[config.mk]
export PLATFORM = ihp-sg13g2
export DESIGN_NAME = exception_controller_flat
export DESIGN_NICKNAME = d
export VERILOG_FILES = /design/src/rtl/exception_controller_pkg.sv /design/src/rtl/exception_controller_if.sv /design/src/rtl/exception_controller_priority_encoder.sv /design/src/rtl/exception_controller.sv /design/src/flat_wrapper.sv
export SDC_FILE = /design/constraint.sdc
export NUM_CORES = 1
export LEC_CHECK = 0
export ABC_AREA = 0
export BUFFER_PORTS_ARGS = -buffer_cell sg13g2_buf_2
export CORE_MARGIN = 17
export CORE_UTILIZATION = 49
export CTS_BUF_LIST = sg13g2_buf_4 sg13g2_buf_8
export DETAILED_ROUTE_END_ITERATION = 6
export PLACE_DENSITY = 0.84
export REMOVE_ABC_BUFFERS = 1
export SETUP_SLACK_MARGIN = 0.15
export SLEW_MARGIN = 20
export SYNTH_ARGS = -nofsm -noshare
export SYNTH_HDL_FRONTEND = slang
export SYNTH_SLANG_ARGS = --single-unit
[constraint.sdc]
create_clock -name clk -period 1.6 [get_ports clk]
set_input_delay 0.08 -clock clk [delete_from_list [all_inputs] [get_ports clk]]
set_output_delay 0.08 -clock clk [all_outputs]
set_load 0.05 [all_outputs]
[src/rtl/exception_controller_pkg.sv]
// Shared types and cause codes for the exception/interrupt sequencer.
package exceptionGroup;

   typedef enum logic [2:0] {IDLE, PENDING, ENTRY, SERVICE, HALT} state_e;

   localparam logic [4:0] CAUSE_NONE     = 5'd0;
   localparam logic [4:0] CAUSE_ILLEGAL  = 5'd1;
   localparam logic [4:0] CAUSE_MISALIGN = 5'd2;
   localparam logic [4:0] CAUSE_SYSCALL  = 5'd3;
   localparam logic [4:0] CAUSE_DIVZERO  = 5'd4;
   localparam logic [4:0] CAUSE_IRQ_BASE = 5'd16;

   // Fault causes occupy 1..nfault; everything above is an interrupt.
   function automatic logic is_fault_cause(input logic [4:0] c, input int nfault);
      return (c != CAUSE_NONE) && (int'(c) <= nfault);
   endfunction

endpackage

[src/rtl/exception_controller_if.sv]
// Signals between the sequencer and the CPU control / system-register blocks.
interface exception_controller_if #(
   parameter int NUM_IRQ   = 16,
   parameter int NUM_FAULT = 4
);
   logic [NUM_IRQ-1:0]   irq;
   logic [NUM_FAULT-1:0] faultIn;
   logic                 interruptEnable;
   logic [NUM_IRQ-1:0]   exceptionMask;
   logic [31:0]          isrBaseAddress;
   logic [31:0]          pcIn;
   logic                 instrBoundary;
   logic                 eret;
   logic                 exceptionPending;
   logic [4:0]           cause;
   logic                 vectorValid;
   logic [31:0]          vectorAddress;
   logic                 interruptDisable;
   logic                 returnValid;
   logic [31:0]          returnAddress;
   logic                 interruptRestore;
   logic                 restoreValue;
   logic                 halted;

   modport master (
      output irq, faultIn, interruptEnable, exceptionMask, isrBaseAddress, pcIn,
             instrBoundary, eret,
      input  exceptionPending, cause, vectorValid, vectorAddress, interruptDisable,
             returnValid, returnAddress, interruptRestore, restoreValue, halted
   );

   modport slave (
      input  irq, faultIn, interruptEnable, exceptionMask, isrBaseAddress, pcIn,
             instrBoundary, eret,
      output exceptionPending, cause, vectorValid, vectorAddress, interruptDisable,
             returnValid, returnAddress, interruptRestore, restoreValue, halted
   );
endinterface

[src/rtl/exception_controller_priority_encoder.sv]
// Fixed-priority arbitration: any fault beats any IRQ, lowest index wins in each group.
module exception_priority_encoder
   import exceptionGroup::*;
#(
   parameter int NUM_IRQ        = 16,
   parameter int NUM_FAULT      = 4,
   parameter int IRQ_CAUSE_BASE = 16
) (
   input  logic [NUM_FAULT-1:0] fault_i,
   input  logic [NUM_IRQ-1:0]   irq_i,
   output logic                 valid_o,
   output logic                 is_fault_o,
   output logic [4:0]           cause_o
);

   always_comb begin
      valid_o    = (|fault_i) | (|irq_i);
      is_fault_o = |fault_i;
      cause_o    = CAUSE_NONE;
      // Scan high to low so the lowest set index is the last write; faults overwrite IRQs.
      for (int i = NUM_IRQ - 1; i >= 0; i--)
         if (irq_i[i]) cause_o = 5'(IRQ_CAUSE_BASE + i);
      for (int j = NUM_FAULT - 1; j >= 0; j--)
         if (fault_i[j]) cause_o = 5'(j + 1);
   end

endmodule

[src/rtl/exception_controller.sv]
// Exception/interrupt sequencer: arbitration, entry handshake, vectoring, epc save and return.
module exception_controller
   import exceptionGroup::*;
#(
   parameter int NUM_IRQ        = 16,
   parameter int NUM_FAULT      = 4,
   parameter int IRQ_CAUSE_BASE = 16
) (
   input  logic            clk,
   input  logic            reset,
   exception_controller_if.slave bus
);

   state_e               state_q, state_d;
   logic [4:0]           cause_q, cause_d;
   logic [NUM_FAULT-1:0] fault_q, fault_d, fault_eff, fault_clr;
   logic [31:0]          epc_q;
   logic                 saved_ie_q;
   logic [NUM_IRQ-1:0]   irq_elig;
   logic                 enc_valid, enc_is_fault;
   logic [4:0]           enc_cause;

   assign irq_elig  = bus.irq & bus.exceptionMask & {NUM_IRQ{bus.interruptEnable}};
   // A pulse arriving this cycle already counts as latched for arbitration.
   assign fault_eff = fault_q | bus.faultIn;

   exception_priority_encoder #(
      .NUM_IRQ        (NUM_IRQ),
      .NUM_FAULT      (NUM_FAULT),
      .IRQ_CAUSE_BASE (IRQ_CAUSE_BASE)
   ) u_enc (
      .fault_i    (fault_eff),
      .irq_i      (irq_elig),
      .valid_o    (enc_valid),
      .is_fault_o (enc_is_fault),
      .cause_o    (enc_cause)
   );

   always_comb begin
      for (int j = 0; j < NUM_FAULT; j++)
         fault_clr[j] = (state_q == ENTRY) && (cause_q == 5'(j + 1));
   end
   assign fault_d = (fault_q & ~fault_clr) | bus.faultIn;

   always_comb begin
      state_d              = state_q;
      cause_d              = cause_q;
      bus.exceptionPending = 1'b0;
      bus.vectorValid      = 1'b0;
      bus.vectorAddress    = 32'h0;
      bus.interruptDisable = 1'b0;
      bus.returnValid      = 1'b0;
      bus.interruptRestore = 1'b0;
      bus.halted           = 1'b0;
      case (state_q)
         IDLE: begin
            if (enc_valid) begin
               cause_d = enc_cause;
               state_d = PENDING;
            end
         end
         PENDING: begin
            bus.exceptionPending = 1'b1;
            if (!is_fault_cause(cause_q, NUM_FAULT) && enc_is_fault) cause_d = enc_cause;
            if (bus.instrBoundary) state_d = ENTRY;
         end
         ENTRY: begin
            bus.exceptionPending = 1'b1;
            bus.vectorValid      = 1'b1;
            bus.interruptDisable = 1'b1;
            bus.vectorAddress    = bus.isrBaseAddress + {25'd0, cause_q, 2'b00};
            state_d              = SERVICE;
         end
         SERVICE: begin
            // A fault inside the handler is fatal and suppresses a coincident return.
            if (|bus.faultIn) begin
               state_d = HALT;
            end else if (bus.eret) begin
               bus.returnValid      = 1'b1;
               bus.interruptRestore = 1'b1;
               state_d              = IDLE;
            end
         end
         HALT: begin
            bus.exceptionPending = 1'b1;
            bus.halted           = 1'b1;
         end
         default: state_d = IDLE;
      endcase
   end

   assign bus.cause         = cause_q;
   assign bus.returnAddress = epc_q;
   assign bus.restoreValue  = saved_ie_q;

   always_ff @(posedge clk or posedge reset) begin
      if (reset) begin
         state_q    <= IDLE;
         cause_q    <= CAUSE_NONE;
         fault_q    <= '0;
         epc_q      <= 32'h0;
         saved_ie_q <= 1'b0;
      end else begin
         state_q <= state_d;
         cause_q <= cause_d;
         fault_q <= fault_d;
         if (state_q == ENTRY) begin
            epc_q      <= bus.pcIn;
            saved_ie_q <= bus.interruptEnable;
         end
      end
   end

endmodule

[src/flat_wrapper.sv]
// flat-port wrapper written by rule: the top's interface ports become plain ports
module exception_controller_flat import exceptionGroup::*;
#(
   parameter int NUM_IRQ        = 16,
   parameter int NUM_FAULT      = 4,
   parameter int IRQ_CAUSE_BASE = 16
)
  (clk, reset, bus_irq, bus_faultIn, bus_interruptEnable, bus_exceptionMask, bus_isrBaseAddress, bus_pcIn, bus_instrBoundary, bus_eret, bus_exceptionPending, bus_cause, bus_vectorValid, bus_vectorAddress, bus_interruptDisable, bus_returnValid, bus_returnAddress, bus_interruptRestore, bus_restoreValue, bus_halted);
  exception_controller_if #(.NUM_IRQ(NUM_IRQ), .NUM_FAULT(NUM_FAULT)) bus_i ();
  input  logic clk;
  input  logic reset;
  input wire logic [$bits(bus_i.irq)-1:0] bus_irq;
  input wire logic [$bits(bus_i.faultIn)-1:0] bus_faultIn;
  input wire logic [$bits(bus_i.interruptEnable)-1:0] bus_interruptEnable;
  input wire logic [$bits(bus_i.exceptionMask)-1:0] bus_exceptionMask;
  input wire logic [$bits(bus_i.isrBaseAddress)-1:0] bus_isrBaseAddress;
  input wire logic [$bits(bus_i.pcIn)-1:0] bus_pcIn;
  input wire logic [$bits(bus_i.instrBoundary)-1:0] bus_instrBoundary;
  input wire logic [$bits(bus_i.eret)-1:0] bus_eret;
  output wire logic [$bits(bus_i.exceptionPending)-1:0] bus_exceptionPending;
  output wire logic [$bits(bus_i.cause)-1:0] bus_cause;
  output wire logic [$bits(bus_i.vectorValid)-1:0] bus_vectorValid;
  output wire logic [$bits(bus_i.vectorAddress)-1:0] bus_vectorAddress;
  output wire logic [$bits(bus_i.interruptDisable)-1:0] bus_interruptDisable;
  output wire logic [$bits(bus_i.returnValid)-1:0] bus_returnValid;
  output wire logic [$bits(bus_i.returnAddress)-1:0] bus_returnAddress;
  output wire logic [$bits(bus_i.interruptRestore)-1:0] bus_interruptRestore;
  output wire logic [$bits(bus_i.restoreValue)-1:0] bus_restoreValue;
  output wire logic [$bits(bus_i.halted)-1:0] bus_halted;
  assign bus_i.irq = bus_irq;
  assign bus_i.faultIn = bus_faultIn;
  assign bus_i.interruptEnable = bus_interruptEnable;
  assign bus_i.exceptionMask = bus_exceptionMask;
  assign bus_i.isrBaseAddress = bus_isrBaseAddress;
  assign bus_i.pcIn = bus_pcIn;
  assign bus_i.instrBoundary = bus_instrBoundary;
  assign bus_i.eret = bus_eret;
  assign bus_exceptionPending = bus_i.exceptionPending;
  assign bus_cause = bus_i.cause;
  assign bus_vectorValid = bus_i.vectorValid;
  assign bus_vectorAddress = bus_i.vectorAddress;
  assign bus_interruptDisable = bus_i.interruptDisable;
  assign bus_returnValid = bus_i.returnValid;
  assign bus_returnAddress = bus_i.returnAddress;
  assign bus_interruptRestore = bus_i.interruptRestore;
  assign bus_restoreValue = bus_i.restoreValue;
  assign bus_halted = bus_i.halted;
  exception_controller #(.NUM_IRQ(NUM_IRQ), .NUM_FAULT(NUM_FAULT), .IRQ_CAUSE_BASE(IRQ_CAUSE_BASE)) u_core (.clk(clk), .reset(reset), .bus(bus_i));
endmodule
* Yosys cells after proc, flatten, opt, wreduce, memory -nomap -nowiden
Index checks and enable logic that the tools add are counted.
Word-level totals: bits of input ports 105, output and inout bits 76, register bits after elaboration 45
Operators by class: bitwise logic cells 8, equal/unequal tests 12, $add $sub $neg 1, reduce and logical (&&, ||, !) cells 16, magnitude comparators 1, multiplexer cells 35
Operators with widths (count):
- 5-bit 2-to-1 mux | 22
- 32-bit by 7-bit adder with 32-bit output | 1
- 16-bit AND | 2
- 32-bit 2-to-1 mux | 1
- 16-bit OR reduction | 1
- 3-bit one-hot mux with 5 select lines | 1
- 3-bit 2-to-1 mux | 4
- 5-bit by 2-bit equality test with 1-bit output (second input constant) | 2
- 5-bit one-hot mux with 2 select lines | 1
- 4-bit OR | 2
- 4-bit OR reduction | 2
- 3-bit by 2-bit equality test with 1-bit output (second input constant) | 2
- 1-bit logical AND | 6
- 1-bit 2-to-1 mux | 6
- 5-bit by 1-bit equality test with 1-bit output (second input constant) | 1
- 5-bit by 3-bit equality test with 1-bit output (second input constant) | 1
- 5-bit by 3-bit <= comparator with 1-bit output (second input constant) | 1
- 5-bit nonzero test | 1
- 4-bit AND | 1
- 2-bit by 1-bit inequality test with 1-bit output (second input constant) | 2
- 4-bit inverter | 1
- 4-bit AND reduction | 1
- 3-bit by 1-bit equality test with 1-bit output (second input constant) | 1
- 3-bit equality test (second input constant) | 1
- 9 further kinds | 9

* Logic depth before layout (Yosys ltp)
depth in word-level cells 24, mapped depth 8, gate-level depth less buffers 7

* Modules after synthesis
Synthesis repeated with hierarchy kept, for this count alone.
Unflattened totals: cells, all modules 361, area, all modules 5760.7 um^2
By module, submodules not included:
- exception_controller | cells an instance 316, instances 1, area an instance 5296.2 um^2
- exception_priority_encoder | cells an instance 45, instances 1, area an instance 464.4 um^2

* Worst setup path before layout
No wires, ideal clock.
path type register -> output, start register u_core.cause_q[0], in the netlist u_core.bus.cause[0], end output port bus_vectorAddress[8], path buffers 2, cell stages (with the launch flop) 8, arrival time 1.612 ns, setup slack -0.092 ns, cells stage by stage dfrbpq_1 buf_8 a21o_1 a221oi_1 or3_2 buf_8 a21oi_1 nor3_1
Between the ends: cells in the longest elaborated chain, start to end 2
RTL lines:
- start, declared | RTL line exception_controller.sv:15 | logic [4:0] cause_q, cause_d;
- start signal, assigned | RTL line exception_controller.sv:105 | cause_q <= cause_d;
- 32-bit by 7-bit adder with 32-bit output | RTL line exception_controller.sv:71 | bus.vectorAddress = bus.isrBaseAddress + {25'd0, cause_q, 2'b00};
- 32-bit 2-to-1 mux | RTL line exception_controller.sv:55 | case (state_q)
- end, declared | RTL line flat_wrapper.sv:23 | output wire logic [$bits(bus_i.vectorAddress)-1:0] bus_vectorAddress;
Every way passes these cells.

* Worst setup path in the final report
start register u_core.cause_q[0], in the netlist u_core.bus.cause[0], end output port bus_vectorAddress[16]
The elaborated chain is that of the path after synthesis.

==> flow_summary.json <==
{
  "grt_max_degree": 9,
  "final_area_um2": 8070,
  "yosys.area.top_type": "dfrbpq_1",
  "crit_buf_inv": 2,
  "h-tree-depth": 3,
  "n_fill_cell": 485,
  "p_seq_share_pct": 42.9,
  "synth_top_area_share_pct": 39.7,
  "swShare_pct": 37.7,
  "dieArea_um2": 19700,
  "wl_per_cell_um": 27.6,
  "final.period_utilization_pct": 95.8,
  "yosysMostFrequentCell": "dfrbpq_1",
  "worst-path-max-fanout": 6,
  "synthTopCellsByCount": "dfrbpq_1 (45), mux2_1 (35), nor2_1 (33), a21oi_1 (32), o21ai_1 (29)",
  "ys.flop_type": "dfrbpq_1",
  "grt_pass1_vias": 3432,
  "placed_cell_area_um2": 7200,
  "clockBufferDepth": 2,
  "seq_area_um2": 2210,
  "io_buffers": 180,
  "vdd.ir_drop.worst_mv": 8.35,
  "drc_errors": 0,
  "syn_inst": 359,
  "rows": 27,
  "overflow": 0,
  "drt-total-wl_um": 15900,
  "max_stage_delay_ns": 0.24,
  "crit_top_cell": "a21oi_2",
  "clockPowerShare_pct": 8.2,
  "power_density_nw_per_um2": 676,
  "outcome": "complete, no violations",
  "switching_power_mw": 2.06,
  "drv_fanout": 0,
  "clock_sinks": 45,
  "cts_root_buf": "buf_4",
  "hold_path.class": "in2reg",
  "clkLatencyLatePin_ns": 0.23,
  "grt_pass1_wl_um": 23700,
  "io_pins": 181,
  "slew_headroom_pct": 88.9,
  "p_comb_share_pct": 48.8,
  "ff2ff_setup_slack_ns": 0.30,
  "via_per_inst": 5.97,
  "fmax_ghz": 0.652,
  "seq_area_frac_synth_pct": 39.7,
  "cts-buffers-inserted": 9,
  "yosys-top-cells-area": "dfrbpq_1 (40%), mux2_1 (11%), a21oi_1 (5.2%)",
  "initialDrtViolationCount": 256,
  "p_int_mw": 3.40,
  "multi_input_area_um2": 3250,
  "synth.cell_area_um2": 5550,
  "finalMaxSlewViolations": 0,
  "leakage_nw": 241,
  "synth.distinct_cells": 33,
  "drv.max_cap_violation_count": 0,
  "cp-end-kind": "output pin",
  "fin_skew_ns": 0.00652,
  "grt_use_total_pct": 10.6,
  "antenna_found_initial": 0,
  "cp_top_family": "compound AO/OA/AOI/OAI gates",
  "synth-seq-cells": 45,
  "fin_nets": 681,
  "layout_min_cycle_time_ns": 1.53,
  "critPathKind": "reg2out",
  "syn_area_per_cell_um2": 15.5,
  "antenna_left": 0,
  "hold_ws_ns": 0.0344,
  "slowest_stage": "or3_2",
  "start_kind": "flop",
  "cts_tree": "done",
  "antenna_cells": 0,
  "die_x_um": 140,
  "num_vias": 3443,
  "drive_above_1_share_pct": 41.2,
  "grt_setup_unrepaired": "yes",
  "finalSetupViolCount": 0,
  "tap_cells": 0,
  "hold_viol_final": 0,
  "worst_ep_arrival_time_ns": 1.45,
  "worstPathCellList": "a21o_1 > a221oi_1 > buf_2 > or3_2 > a21oi_2 > nand3_1 > a21oi_2 > buf_8",
  "core_um2": 10800,
  "hpwl_um": 12800,
  "clk_pin_slew_worst_paths_ns": 0.05,
  "area_growth_pct": 45.4,
  "gp_congestion": 0.504,
  "crit_required_ns": 1.52,
  "synth_warnings": 1,
  "worst_slew_pin_slew_ns": 0.277,
  "die_h_um": 140,
  "start_util_pct": 51.3,
  "dr.pass1.iters": 5
}
[final timing paths]
check / from / to / depth (start not counted)
setup / recovery: u_core.bus.cause[0] / bus_vectorAddress[16] / 8
hold / removal: bus_faultIn[2] / u_core.fault_q[2] / 2
setup reg to reg: u_core.state_q[1] / u_core.bus.returnAddress[13] / 6
hold reg to reg: u_core.bus.restoreValue / u_core.bus.restoreValue / 2
max in group asynchronous: reset / u_core.state_q[0] / 4
min in group asynchronous: reset / u_core.bus.returnAddress[16] / 2
[power by group through the flow]
stage               Clock, mW  Combinational (mW)  Sequential [mW]
floorplan                   0               0.989             3.02
global placement            0                2.38             2.33
detailed placement          0                2.42             2.35
CTS                     0.455                2.60             2.34
global route            0.501                2.79             2.39
finish                  0.450                2.67             2.34
[routing by layer]
layer   wire length (um)  share of wire [%]  GRT usage (%)
Metal5                 0                  0              0
Metal4               604                3.8          0.470
Metal3              5920                 37           14.0
Metal2              9390                 59           30.0
[layout make-up]
cell class	instances	area share [%]
clock inverter	3	0.202
clock buffer	9	1.62
inverter	13	0.899
multi-input combinational	285	40.3
timing repair buffer	222	29.7
sequential	45	27.4
[state kept, by name, indices dropped and copies added, names as in the netlist]
signal / flops
u_core.bus.cause: 5
u_core.bus.restoreValue: 1
u_core.bus.returnAddress: 32
u_core.fault_q: 4
u_core.state_q: 3
[cells by family after synthesis]
logic type	synth area share, %
muxes	11.8
and+or+nand+nor	24.4
AOI/OAI and AO/OA	14.8
buffers and inverters	4.28
xor gates and xnor gates	4.97
DFF	39.7
[placed cells by master (no fill, tap or decap), types with 2 or more instances in the layout]
cell type,instances
buf_8,27
a221oi_1,3
and3_1,4
nor3_1,3
nor2_1,25
and2_1,13
nand2_1,27
or3_1,12
nand3_1,19
dfrbpq_1,43
nor2_2,9
and4_1,4
o21ai_1,29
buf_4,15
buf_1,29
nand4_1,11
inv_1,15
dfrbpq_2,2
xnor2_1,16
nor4_1,4
xor2_1,3
nand3b_1,3
nor2b_1,2
a22oi_1,10
a21o_1,8
nand2b_1,4
mux2_1,35
nor3_2,2
buf_2,159
a21oi_2,18
a21oi_1,15
[stage by stage]
step	utilization (%)	std cells	TNS, ns	setup WS [ns]	power, mW
after floorplan	-	343	-32.05	-1.02	4.01
after global placement	66.5	548	0	0.140	4.71
after detailed placement	66.5	548	0	0.0425	4.77
after CTS	73.1	570	0	0.105	5.40
after global routing	74.5	577	-0.359	-0.0463	5.68
final	74.5	577	0	0.0667	5.46
[repair_timing]
| action | CTS | global route |
|---|---|---|
| pin swaps | 21 | 16 |
| setup buffers | 10 | 6 |
| hold buffers | 0 | 1 |
| endpoints found under the setup margin | 52 | 30 |
| hold endpoints to repair | 0 | 1 |
| gates resized for setup | 84 | 17 |
| cloned | 0 | 0 |
Power figures use the tool's default switching activity.
